### src/rtl/exe_mem_pipe_reg.sv
// EXE->MEM pipeline register with valid bit, flush/stall handling and a circular store history
// with word-address lookup for store-to-load forwarding. Optional macro: SB_BYPASS_EN.

`ifndef MEM_NOP_OP
`define MEM_NOP_OP 4'h0
`endif
`ifndef MEM_SW_OP
`define MEM_SW_OP 4'h2
`endif

module exe_mem_pipe_reg #(
  parameter int unsigned XLEN     = 32,
  parameter int unsigned REG_AW   = 5,
  parameter int unsigned MOP_W    = 4,
  parameter int unsigned SB_DEPTH = 4
) (
  input  logic                        clk,
  input  logic                        rst,
  input  logic                        exe_valid,
  input  logic [XLEN-1:0]             exe_pc,
  input  logic                        exe_we,
  input  logic [REG_AW-1:0]           exe_write_reg,
  input  logic [XLEN-1:0]             exe_write_data,
  input  logic [MOP_W-1:0]            exe_mem_op,
  input  logic [XLEN-1:0]             exe_mem_addr,
  input  logic [XLEN-1:0]             exe_mem_data,
  input  logic                        stall,
  input  logic                        flush,
  output logic                        mem_valid,
  output logic [XLEN-1:0]             mem_pc,
  output logic                        mem_we,
  output logic [REG_AW-1:0]           mem_write_reg,
  output logic [XLEN-1:0]             mem_write_data,
  output logic [MOP_W-1:0]            mem_mem_op,
  output logic [XLEN-1:0]             mem_mem_addr,
  output logic [XLEN-1:0]             mem_mem_data,
  input  logic [XLEN-1:0]             lookup_addr,
  output logic                        lookup_hit,
  output logic [XLEN-1:0]             lookup_data,
  output logic [$clog2(SB_DEPTH):0]   sb_count,
  output logic [XLEN-1:0]             last_store_addr,
  output logic [XLEN-1:0]             last_store_data
);

  localparam int unsigned PtrW = $clog2(SB_DEPTH);
  localparam int unsigned CntW = PtrW + 1;

  // History keeps only the word address; byte offset never takes part in matching.
  logic [SB_DEPTH-1:0] sb_valid_q;
  logic [XLEN-3:0]     sb_addr_q [SB_DEPTH];
  logic [XLEN-1:0]     sb_data_q [SB_DEPTH];
  logic [PtrW-1:0]     wr_ptr_q;

  logic is_store;
  logic capture;
  logic unused_lookup_lsb;

  assign is_store          = exe_valid && (exe_mem_op == MOP_W'(`MEM_SW_OP));
  assign capture           = rst && !flush && !stall && is_store;
  assign unused_lookup_lsb = ^lookup_addr[1:0];

  always_ff @(posedge clk) begin
    if (!rst) begin
      mem_valid       <= 1'b0;
      mem_pc          <= '0;
      mem_we          <= 1'b0;
      mem_write_reg   <= '0;
      mem_write_data  <= '0;
      mem_mem_op      <= MOP_W'(`MEM_NOP_OP);
      mem_mem_addr    <= '0;
      mem_mem_data    <= '0;
      sb_valid_q      <= '0;
      wr_ptr_q        <= '0;
      sb_count        <= '0;
      last_store_addr <= '0;
      last_store_data <= '0;
      for (int i = 0; i < SB_DEPTH; i++) begin
        sb_addr_q[i] <= '0;
        sb_data_q[i] <= '0;
      end
    end else if (flush) begin
      mem_valid      <= 1'b0;
      mem_pc         <= '0;
      mem_we         <= 1'b0;
      mem_write_reg  <= '0;
      mem_write_data <= '0;
      mem_mem_op     <= MOP_W'(`MEM_NOP_OP);
      mem_mem_addr   <= '0;
      mem_mem_data   <= '0;
    end else if (!stall) begin
      mem_valid <= exe_valid;
      if (exe_valid) begin
        mem_pc         <= exe_pc;
        mem_we         <= exe_we;
        mem_write_reg  <= exe_write_reg;
        mem_write_data <= exe_write_data;
        mem_mem_op     <= exe_mem_op;
        mem_mem_addr   <= exe_mem_addr;
        mem_mem_data   <= exe_mem_data;
      end else begin
        mem_pc         <= '0;
        mem_we         <= 1'b0;
        mem_write_reg  <= '0;
        mem_write_data <= '0;
        mem_mem_op     <= MOP_W'(`MEM_NOP_OP);
        mem_mem_addr   <= '0;
        mem_mem_data   <= '0;
      end
      if (is_store) begin
        sb_valid_q[wr_ptr_q] <= 1'b1;
        sb_addr_q[wr_ptr_q]  <= exe_mem_addr[XLEN-1:2];
        sb_data_q[wr_ptr_q]  <= exe_mem_data;
        wr_ptr_q             <= wr_ptr_q + 1'b1;
        if (sb_count != CntW'(SB_DEPTH)) sb_count <= sb_count + 1'b1;
        last_store_addr      <= exe_mem_addr;
        last_store_data      <= exe_mem_data;
      end
    end
  end

  // Walk from oldest to newest so later (newer) matches override earlier ones.
  logic [PtrW-1:0] idx;
  always_comb begin
    lookup_hit  = 1'b0;
    lookup_data = '0;
    idx         = '0;
    for (int age = SB_DEPTH; age >= 1; age--) begin
      idx = wr_ptr_q - PtrW'(age);
      if (sb_valid_q[idx] && (sb_addr_q[idx] == lookup_addr[XLEN-1:2])) begin
        lookup_hit  = 1'b1;
        lookup_data = sb_data_q[idx];
      end
    end
`ifdef SB_BYPASS_EN
    if (capture && (exe_mem_addr[XLEN-1:2] == lookup_addr[XLEN-1:2])) begin
      lookup_hit  = 1'b1;
      lookup_data = exe_mem_data;
    end
`endif
  end

`ifndef SB_BYPASS_EN
  logic unused_capture;
  assign unused_capture = capture;
`endif

endmodule

### config.mk
export PLATFORM = asap7
export DESIGN_NAME = exe_mem_pipe_reg
export DESIGN_NICKNAME = d
export VERILOG_FILES = /design/src/rtl/exe_mem_pipe_reg.sv
export SDC_FILE = /design/constraint.sdc
export NUM_CORES = 1
export LEC_CHECK = 0
export BUFFER_PORTS_ARGS = -buffer_cell BUFx4_ASAP7_75t_R
export CORE_MARGIN = 1.5
export CORE_UTILIZATION = 50
export CORNER = TC
export DETAILED_ROUTE_END_ITERATION = 8
export PLACE_DENSITY = 0.81
export SLEW_MARGIN = 5
export SYNTH_ARGS = -nofsm -noshare
export SYNTH_HDL_FRONTEND = slang
export SYNTH_SLANG_ARGS = --single-unit
### constraint.sdc
# times in ps, capacitances in fF
create_clock -name clk -period 1050 [get_ports clk]
set_clock_uncertainty 10 [all_clocks]
set_input_delay 210 -clock clk [delete_from_list [all_inputs] [get_ports clk]]
set_output_delay 210 -clock clk [all_outputs]
set_load 1 [all_outputs]
==> results of run 1 <==
cells by family after synthesis:
logic type,count (synthesis),share of synthesized area [%]
buf+inv,833,11.04
simple gates,966,20.50
xor+xnor,87,3.287
compound gates,1290,33.44
flops,462,31.74
metal layers:
layer / track usage [%] / vias up
M7: 0.1019 / -
M6: 0 / 8
M5: 2.463 / 27
M4: 6.350 / 347
M3: 27.53 / 3160
M2: 30.50 / 18790
M1: - / 13000
layout by cell type (no fill, tap or decap), drive strengths merged:
master | Yosys | layout
BUF | 340 | 506
INV | 493 | 495
DFFHQN | 462 | 462
AO21 | 429 | 429
AND2 | 284 | 284
NAND2 | 279 | 279
OA211 | 206 | 206
AO32 | 196 | 196
AO22 | 181 | 181
AND3 | 164 | 164
OA21 | 153 | 153
XNOR2 | 79 | 79
NOR2 | 75 | 75
AO221 | 50 | 50
OR2 | 41 | 41
AND4 | 39 | 39
OR3 | 36 | 36
AOI21 | 20 | 20
OAI21 | 18 | 18
OR5 | 16 | 16
NOR3 | 16 | 16
OAI22 | 15 | 15
OR4 | 11 | 11
XOR2 | 8 | 8
OA22 | 6 | 6
AND5 | 5 | 5
AOI22 | 4 | 4
AOI221 | 4 | 4
AO222 | 3 | 3
AOI211 | 3 | 3
CKINVDC | 0 | 3
OA221 | 1 | 1
AO211 | 1 | 1
worst register-to-register path, stage by stage, from the launching register on:
cell and delay [ps]:
DFFHQNx3 102, BUFx6f 56, BUFx6f 88, AND2x2 124, AND3x1 145, NOR2x1 34, BUFx3 57, AO32x1 67
per-stage QoR:
| stage | power, mW | worst slack [ps] | cells | hold WS, ps |
|---|---|---|---|---|
| 2_1_floorplan | 0.6074 | 278.2 | 3638 | 43.78 |
| 5_1_grt | 1.049 | 17.11 | 4077 | 48.46 |
| 6_report | 1.031 | 25.45 | 4077 | 47.13 |
| 3_3_place_gp | 0.6453 | 142.1 | 4029 | 45.92 |
| 4_1_cts | 1.031 | 50.94 | 4077 | 46.89 |
| 3_5_place_dp | 0.6457 | 143.3 | 4029 | 47.48 |
area by class of cell:
cell class	count	area, um^2
timing repair buffer	463	47.20
sequential	462	134.8
tap	268	7.815
clock buffer	43	10.24
clock inverter	5	1.356
inverter	493	21.65
multi-input combinational	2343	242.9
fill	4374	374.9
power groups by stage:
stage / Clock, mW / Combinational, mW / Sequential (mW)
2_1_floorplan: 0 / 0.0613 / 0.546
3_3_place_gp: 0 / 0.0990 / 0.546
4_1_cts: 0.403 / 0.0997 / 0.528
6_report: 0.402 / 0.101 / 0.527
5_1_grt: 0.418 / 0.104 / 0.527
3_5_place_dp: 0 / 0.0994 / 0.546
final timing paths:
check	from	end	cells after the start
worst max-delay path	wr_ptr_q[0]	lookup_data[7]	12
worst min-delay path	sb_valid_q[0]	sb_valid_q[0]	1
worst max register to register	wr_ptr_q[0]	sb_data_q[0][17]	7
worst min register to register	sb_valid_q[0]	sb_valid_q[0]	1
==> flow_metrics.py, run 1 <==
metrics = {
    "clocking": {
        "cts_setup_buffers": 0,
        "cts_hold_buf": 0,
        "path_clk_slew_ps": 17,
        "cts_resized": 0,
        "cts_sinks": 462,
        "root_buffer": "BUFx8",
        "clk_path_buf_depth": 3,
        "cts_tree": "built",
        "clk_latency_ps": 102,
        "numCtsBuffers": 27,
        "cts.htree.levels": 1,
    },
    "detailed_routing": {
        "vias_per_cell": 8.666,
        "wl_per_cell_um": 3.052,
        "ant_nets": 0,
        "firstDrtPassIters": 4,
        "wirelength_um": 12440,
        "wl_m2_um": 3994,
        "drtIter0Drc": 1195,
        "highest_layer": "M7",
        "wl_m3_um": 5792,
        "route.m4.wl_um": 2258,
        "vias": 35330,
        "drc": 0,
    },
    "placement": {
        "place_hpwl_um": 8482,
        "placed_area_um2": 454.4,
        "io_buffers": 411,
        "gp_congestion": 0.6871,
    },
    "setup_path": {
        "critPathTopFamily": "buffers and inverters",
        "crit_path_end_kind": "output port",
        "critPathMaxStageDelay_ps": 107,
        "path_buf_inv": 4,
        "critical_path_class": "reg -> out",
        "worstPathRequired_ps": 830,
        "start_kind": "flip-flop",
        "rrSetupSlack_ps": 356,
        "arrival_ps": 805,
        "slowest_stage": "DFFHQNx3",
        "path_cells": "BUFx6f -> BUFx6f -> OA211x2 -> AO21x1 -> XNOR2x2 -> NAND2x1 -> OR5x1 -> OR5x1 -> BUFx3 -> OA21x2 -> AO22x2 -> BUFx4",
        "cp_max_fo": 87,
    },
    "finish": {
        "area_growth_pct": 9.779,
        "drive_gt1_share_pct": 34.97,
        "largest_reg_flops": 128,
        "final_nets": 3965,
        "fin_util_pct": 55.42,
        "regMostFlops": "sb_data_q",
        "antennaDiodeCount": 0,
        "largest_registers": "sb_data_q x128, sb_addr_q x120",
        "fin_area_um2": 466.0,
    },
    "pwr": {
        "p_int_mw": 0.7801,
        "ir_drop_mv": 1.518,
        "switchingPower_mw": 0.2501,
        "sw_frac_of_total_pct": 24.26,
        "power_frac_seq_pct": 51.2,
        "leakage_nw": 502.3,
        "clkPwrFrac_pct": 39.0,
        "p_per_area_mw_per_mm2": 2212,
        "p_comb_share_pct": 9.8,
    },
    "timing": {
        "slew-limit-headroom_pct": -19.93,
        "worst_slew_pin_slew_ps": 383.8,
        "finalHoldViolCount": 0,
        "finalSetupTns_ps": 0,
        "fin_crit_sh_pct": 97.58,
        "setup_violations": 0,
        "rsz0062_at_grt": "no",
        "max_freq_mhz": 976.0,
        "maxSlewViolCount": 74,
        "min_period_ps": 1025,
    },
    "synth": {
        "synth_top_cell_area_share_pct": 31.74,
        "synth.net_count": 3813,
        "netlist_area_um2": 424.5,
        "seq_area_frac_synth_pct": 31.74,
        "ys_top_cells_by_area": "DFFHQNx1 (32%), AO21x1 (8.8%), AND2x2 (5.9%), NAND2x1 (5.8%), OA211x2 (5.7%)",
        "ys_ff_latch": 462,
        "ys_top_cells_by_count": "INVx1 (492), DFFHQNx1 (462), AO21x1 (428)",
        "synthMostInstantiatedCell": "INVx1",
        "synth_cell_types": 37,
        "synth_warnings": 1,
        "synth_top_flop_cell": "DFFHQNx1",
        "synthCells": 3638,
        "synthArstFlopShare_pct": 0,
        "yosysTopAreaCell": "DFFHQNx1",
        "syn_avg_cell_area_um2": 0.1167,
    },
    "global_routing": {
        "grt_pass1_wl_um": 17910,
        "grt_max_degree": 180,
        "grt_pass1_vias": 30540,
        "grt.overflow.total": 0,
        "grt_use_total_pct": 13.74,
    },
    "die": {
        "initial_utilization_pct": 50.48,
        "core_um2": 840.9,
        "dieArea_mm2": 0.001033,
        "io_pins": 414,
        "die_x_um": 32.14,
        "rows": 107,
        "chipHeight_um": 32.14,
    },
    "hold_path": {
        "hp-class": "reg -> reg",
    },
    "flow_run": {
        "cap_violations": 0,
    },
    "outcome": {
        "failed_checks": "max-slew violations",
        "status": "complete, but fails checks",
    },
}
(Power assumes the default switching activity.)
==> run 2, diff against run 1 <==
==> constraint.sdc (replaced) <==
# times in ps, capacitances in fF
create_clock -name clk -period 1050 [get_ports clk]
set_clock_uncertainty 10 [all_clocks]
set_input_delay 157.5 -clock clk [delete_from_list [all_inputs] [get_ports clk]]
set_output_delay 157.5 -clock clk [all_outputs]
set_load 1 [all_outputs]
==> flow_metrics.py, run 2 (synthesis results as in run 1) <==
metrics = {
    "timing": {
        "hold_slack_ps": 47.22,
        "rsz0062_at_grt": "no",
        "slew-limit-headroom_pct": -4.328,
        "finalSetupTns_ps": 0,
        "setup_ws_ps": 35.77,
        "min_period_ps": 1014,
        "max_freq_mhz": 986.0,
        "worst_slew_pin_slew_ps": 333.8,
        "finalHoldViolCount": 0,
        "setup_violations": 0,
        "maxSlewViolCount": 48,
        "fin_crit_sh_pct": 96.59,
    },
    "finish": {
        "multiInputGateArea_um2": 242.9,
        "regMostFlops": "sb_data_q",
        "fill_cells": 4226,
        "final_common_cell": "INVx1",
        "largest_reg_flops": 128,
        "drive_gt1_share_pct": 34.83,
        "final_nets": 3957,
        "area_growth_pct": 9.837,
        "final_cell_mix": "INVx1 (489), DFFHQNx1 (458), AO21x1 (428)",
        "seq_area_um2": 134.8,
        "antennaDiodeCount": 0,
        "fin_util_pct": 55.45,
        "largest_registers": "sb_data_q x128, sb_addr_q x120",
    },
    "clocking": {
        "root_buffer": "BUFx8",
        "cts.htree.levels": 1,
        "clk_path_buf_depth": 3,
        "cts_setup_buffers": 0,
        "cts_resized": 0,
        "clk_latency_ps": 105,
        "cts_sinks": 462,
        "cts_hold_buf": 0,
        "numCtsBuffers": 27,
        "cts_tree": "built",
        "path_clk_slew_ps": 18,
    },
    "die": {
        "rows": 107,
        "io_pins": 414,
        "die_x_um": 32.14,
        "core_um2": 840.9,
        "dieArea_mm2": 0.001033,
        "chipHeight_um": 32.14,
        "initial_utilization_pct": 50.48,
    },
    "pwr": {
        "ir_drop_mv": 1.518,
        "p_per_area_mw_per_mm2": 2228,
        "leakage_nw": 502.6,
    },
    "global_routing": {
        "grt.overflow.total": 0,
        "grt_max_degree": 195,
        "grt_pass1_vias": 30320,
        "grt_pass1_wl_um": 17900,
        "grt_use_total_pct": 13.75,
    },
    "detailed_routing": {
        "drtIter0Drc": 1070,
        "vias_per_cell": 8.629,
        "ant_nets": 0,
        "firstDrtPassIters": 5,
        "wl_m3_um": 5713,
        "drc": 0,
        "wl_m2_um": 3928,
        "wirelength_um": 12390,
        "route.m4.wl_um": 2281,
        "wl_per_cell_um": 3.046,
        "vias": 35110,
    },
    "flow_run": {
        "cap_violations": 0,
    },
    "setup_path": {
        "start_kind": "flip-flop",
        "critical_path_class": "reg -> out",
        "cp_max_fo": 154,
        "worstPathRequired_ps": 883,
        "crit_path_end_kind": "output port",
        "arrival_ps": 847,
    },
    "placement": {
        "io_buffers": 411,
        "gp_congestion": 0.6580,
        "place_hpwl_um": 8450,
        "pre_cts_slack_ps": 219.5,
    },
    "outcome": {
        "failed_checks": "max-slew violations",
        "status": "complete, but fails checks",
    },
    "hold_path": {
        "hp-class": "reg -> reg",
    },
}
## run 2: cell types whose count changed in the layout (fill, tap and decap cells not counted), sizes merged
cell and delta:
INV +1, CKINVDC +1, BUF -10
## run 2: layout make-up
cell class | instances | share of cell area, %
multi-input cells | 2343 | 52.10
flip-flops and latches | 462 | 28.92
repair buffers | 455 | 10.07
inverters | 493 | 4.644
clock buffers | 41 | 2.220
well taps | 268 | 1.676
clock inverters | 7 | 0.3690
## run 2: per-stage QoR
stage	instance area [um^2]	std cells	power [mW]
after floorplan	424.5	3638	0.6074
after global placement	453.7	4020	0.6454
after detailed placement	453.7	4020	0.6459
after CTS	465.8	4068	1.039
after global routing	466.2	4069	1.058
final	466.2	4069	1.039
## run 2: path summary, 6_finish.rpt
| path | startpoint | end | slack [ps] | cells after the start |
|---|---|---|---|---|
| setup / recovery | wr_ptr_q[1] | lookup_data[11] | 36 | 11 |
| hold / removal | sb_valid_q[0] | sb_valid_q[0] | 47 | 1 |
| setup reg to reg | wr_ptr_q[0] | sb_data_q[0][29] | 268 | 7 |
| hold reg to reg | sb_valid_q[0] | sb_valid_q[0] | 47 | 1 |
## run 2: power by group
group / total (mW) / leakage, nW / internal [mW] / switching (mW)
registers: 0.527 / 102 / 0.526 / 0.00134
logic: 0.101 / 384 / 0.0483 / 0.0519
clock network: 0.411 / 17.2 / 0.211 / 0.200
total: 1.04 / 503 / 0.785 / 0.253
## run 2: critical path: stages (launching register included)
cell,delay (ps)
DFFHQNx3,79
BUFx10,40
OA211x2,114
AO21x1,26
XNOR2x2,27
OR5x1,50
OR3x1,37
OR5x1,103
BUFx3,61
AO221x1,38
AO22x2,29
BUFx4,27
## run 2: layer usage
layer | part of all wire (%) | global-route usage [%] | vias up
M1 | - | - | 12980
M2 | 32 | 30.46 | 18620
M3 | 46 | 27.07 | 3137
M4 | 18 | 6.509 | 369
M5 | 3.7 | 3.118 | 7
M6 | 0.065 | 0 | 0
M7 | 0 | 0 | -
==> run 3, diff against run 2 <==
==> constraint.sdc (replaced) <==
# times in ps, capacitances in fF
create_clock -name clk -period 1300 [get_ports clk]
set_clock_uncertainty 10 [all_clocks]
set_input_delay 195 -clock clk [delete_from_list [all_inputs] [get_ports clk]]
set_output_delay 195 -clock clk [all_outputs]
set_load 1 [all_outputs]
==> flow_metrics.py, run 3 (synthesis results as in run 1) <==
metrics = {
    "outcome": {
        "status": "complete, but fails checks",
        "failed_checks": "max-slew violations",
    },
    "clocking": {
        "cts.htree.levels": 1,
        "cts_tree": "built",
        "numCtsBuffers": 27,
        "clk_latency_ps": 102,
        "root_buffer": "BUFx8",
        "clk_path_buf_depth": 3,
        "cts_hold_buf": 0,
        "cts_resized": 0,
        "cts_sinks": 462,
        "cts_setup_buffers": 0,
        "path_clk_slew_ps": 17,
    },
    "global_routing": {
        "grt.overflow.total": 0,
        "use_m3_pct": 27.20,
        "use_m2_pct": 30.56,
        "grt_use_total_pct": 13.86,
        "use_m4_pct": 6.907,
        "gr-max-usage-layer": "M2",
        "grt_max_degree": 202,
        "grt_pass1_wl_um": 18010,
        "grt_pass1_vias": 30540,
    },
    "pwr": {
        "p_int_mw": 0.6301,
        "p_comb_share_pct": 9.8,
        "ir_drop_mv": 1.298,
        "p_per_area_mw_per_mm2": 1789,
        "total_power_mw": 0.8346,
        "sw_frac_of_total_pct": 24.44,
        "power_frac_seq_pct": 51.1,
        "clkPwrFrac_pct": 39.2,
        "leakage_nw": 504.7,
        "switchingPower_mw": 0.2040,
    },
    "timing": {
        "setup_ws_ps": 229.7,
        "min_period_ps": 1070,
        "slew-limit-headroom_pct": -1.792,
        "fin_crit_sh_pct": 82.33,
        "max_freq_mhz": 934.3,
        "hold_slack_ps": 46.68,
        "finalSetupTns_ps": 0,
        "setup_violations": 0,
        "worst_slew_pin_slew_ps": 325.7,
        "rsz0062_at_grt": "no",
        "finalHoldViolCount": 0,
        "maxSlewViolCount": 15,
    },
    "die": {
        "io_pins": 414,
        "rows": 107,
        "core_um2": 840.9,
        "die_x_um": 32.14,
        "dieArea_mm2": 0.001033,
        "chipHeight_um": 32.14,
        "initial_utilization_pct": 50.48,
    },
    "placement": {
        "io_buffers": 411,
        "pre_cts_slack_ps": 356.3,
        "gp_congestion": 0.6829,
        "place_hpwl_um": 8410,
    },
    "setup_path": {
        "rrSetupSlack_ps": 607,
        "arrival_ps": 865,
        "start_kind": "flip-flop",
        "slowest_stage": "OR5x1",
        "critical_path_class": "reg -> out",
        "path_depth": 11,
        "path_buf_inv": 3,
        "reg2regPathDepth": 6,
        "r2r_start": "wr_ptr_q[1]",
        "cp-endpoint": "lookup_data[6]",
        "crit_path_end_kind": "output port",
        "r2r_end": "sb_addr_q[2][24]",
        "worstPathRequired_ps": 1095,
        "critPathMaxStageDelay_ps": 127,
        "crit_start": "wr_ptr_q[1]",
        "path_cells": "INVx4 -> OA211x2 -> AO21x1 -> XNOR2x2 -> NAND2x1 -> OR5x1 -> OR5x1 -> BUFx3 -> AO221x1 -> AO22x2 -> BUFx4",
        "cpMostUsedCell": "OR5x1",
        "cp_max_fo": 76,
        "critPathTopFamily": "compound AO/OA/AOI/OAI gates",
    },
    "finish": {
        "antennaDiodeCount": 0,
        "largest_reg_flops": 128,
        "final_common_cell": "INVx1",
        "largest_registers": "sb_data_q x128, sb_addr_q x120",
        "final_cell_mix": "INVx1 (489), DFFHQNx1 (458), AO21x1 (428)",
        "regMostFlops": "sb_data_q",
        "area_growth_pct": 9.899,
        "final_nets": 3955,
        "drive_gt1_share_pct": 34.82,
    },
    "detailed_routing": {
        "wl_m3_um": 5772,
        "drc": 0,
        "drtIter0Drc": 1086,
        "wl_m2_um": 4018,
        "route.m4.wl_um": 2340,
        "firstDrtPassIters": 4,
        "wl_per_cell_um": 3.098,
        "vias": 35380,
        "ant_nets": 0,
        "vias_per_cell": 8.697,
        "wirelength_um": 12600,
    },
    "hold_path": {
        "hp-class": "reg -> reg",
    },
    "flow_run": {
        "cap_violations": 0,
    },
}
[run 3: cell count changes in the layout (fill, tap and decap cells not counted), sizes merged]
| cell | change |
|---|---|
| INV | +4 |
| BUF | -4 |
| CKINVDC | -1 |
[run 3: worst min-delay path by stage]
stage	from	to	slack [ps]	cells after the start
2_1_floorplan	sb_valid_q[0]	sb_valid_q[0]	44	1
3_3_place_gp	sb_valid_q[0]	sb_valid_q[0]	45	1
3_5_place_dp	sb_valid_q[0]	sb_valid_q[0]	47	1
4_1_cts	sb_valid_q[0]	sb_valid_q[0]	47	1
5_1_grt	sb_valid_q[0]	sb_valid_q[0]	50	1
6_report	sb_valid_q[0]	sb_valid_q[0]	47	1
[run 3: final cells by class]
cell class	instances	area [um^2]
fillers	4328	374.4
multi-input cells	2343	242.9
flip-flops and latches	462	134.8
repair buffers	453	47.55
inverters	493	21.65
clock buffers	39	10.03
well taps	268	7.815
clock inverters	10	1.720
[run 3: layer usage]
layer	up-vias	part of all wire, %
M7	-	0
M5	10	3.6
M2	18790	32
M6	0	0.079
M4	369	19
M1	12980	-
M3	3228	46
[run 3: stage by stage]
step           std cells  area, um^2  utilization, %
5_1_grt             4068       466.5           55.48
3_3_place_gp        4015       453.0           53.87
3_5_place_dp        4015       453.0           53.87
4_1_cts             4064       464.7           55.27
6_report            4068       466.5           55.48
2_1_floorplan       3638       424.5               -
[run 3: power groups by stage]
stage	Sequential (mW)	Combinational, mW	Clock (mW)
after detailed placement	0.441	0.0806	0
after global routing	0.425	0.0845	0.340
after CTS	0.427	0.0809	0.327
after floorplan	0.441	0.0496	0
final	0.426	0.0818	0.327
after global placement	0.441	0.0803	0
[run 3: worst reg2reg max path: stages, from the launching register on]
cell      delay, ps
DFFHQNx3        119
INVx4            72
BUFx3           134
AND2x2          113
NAND2x1         159
AND3x1           56
AO21x1           18
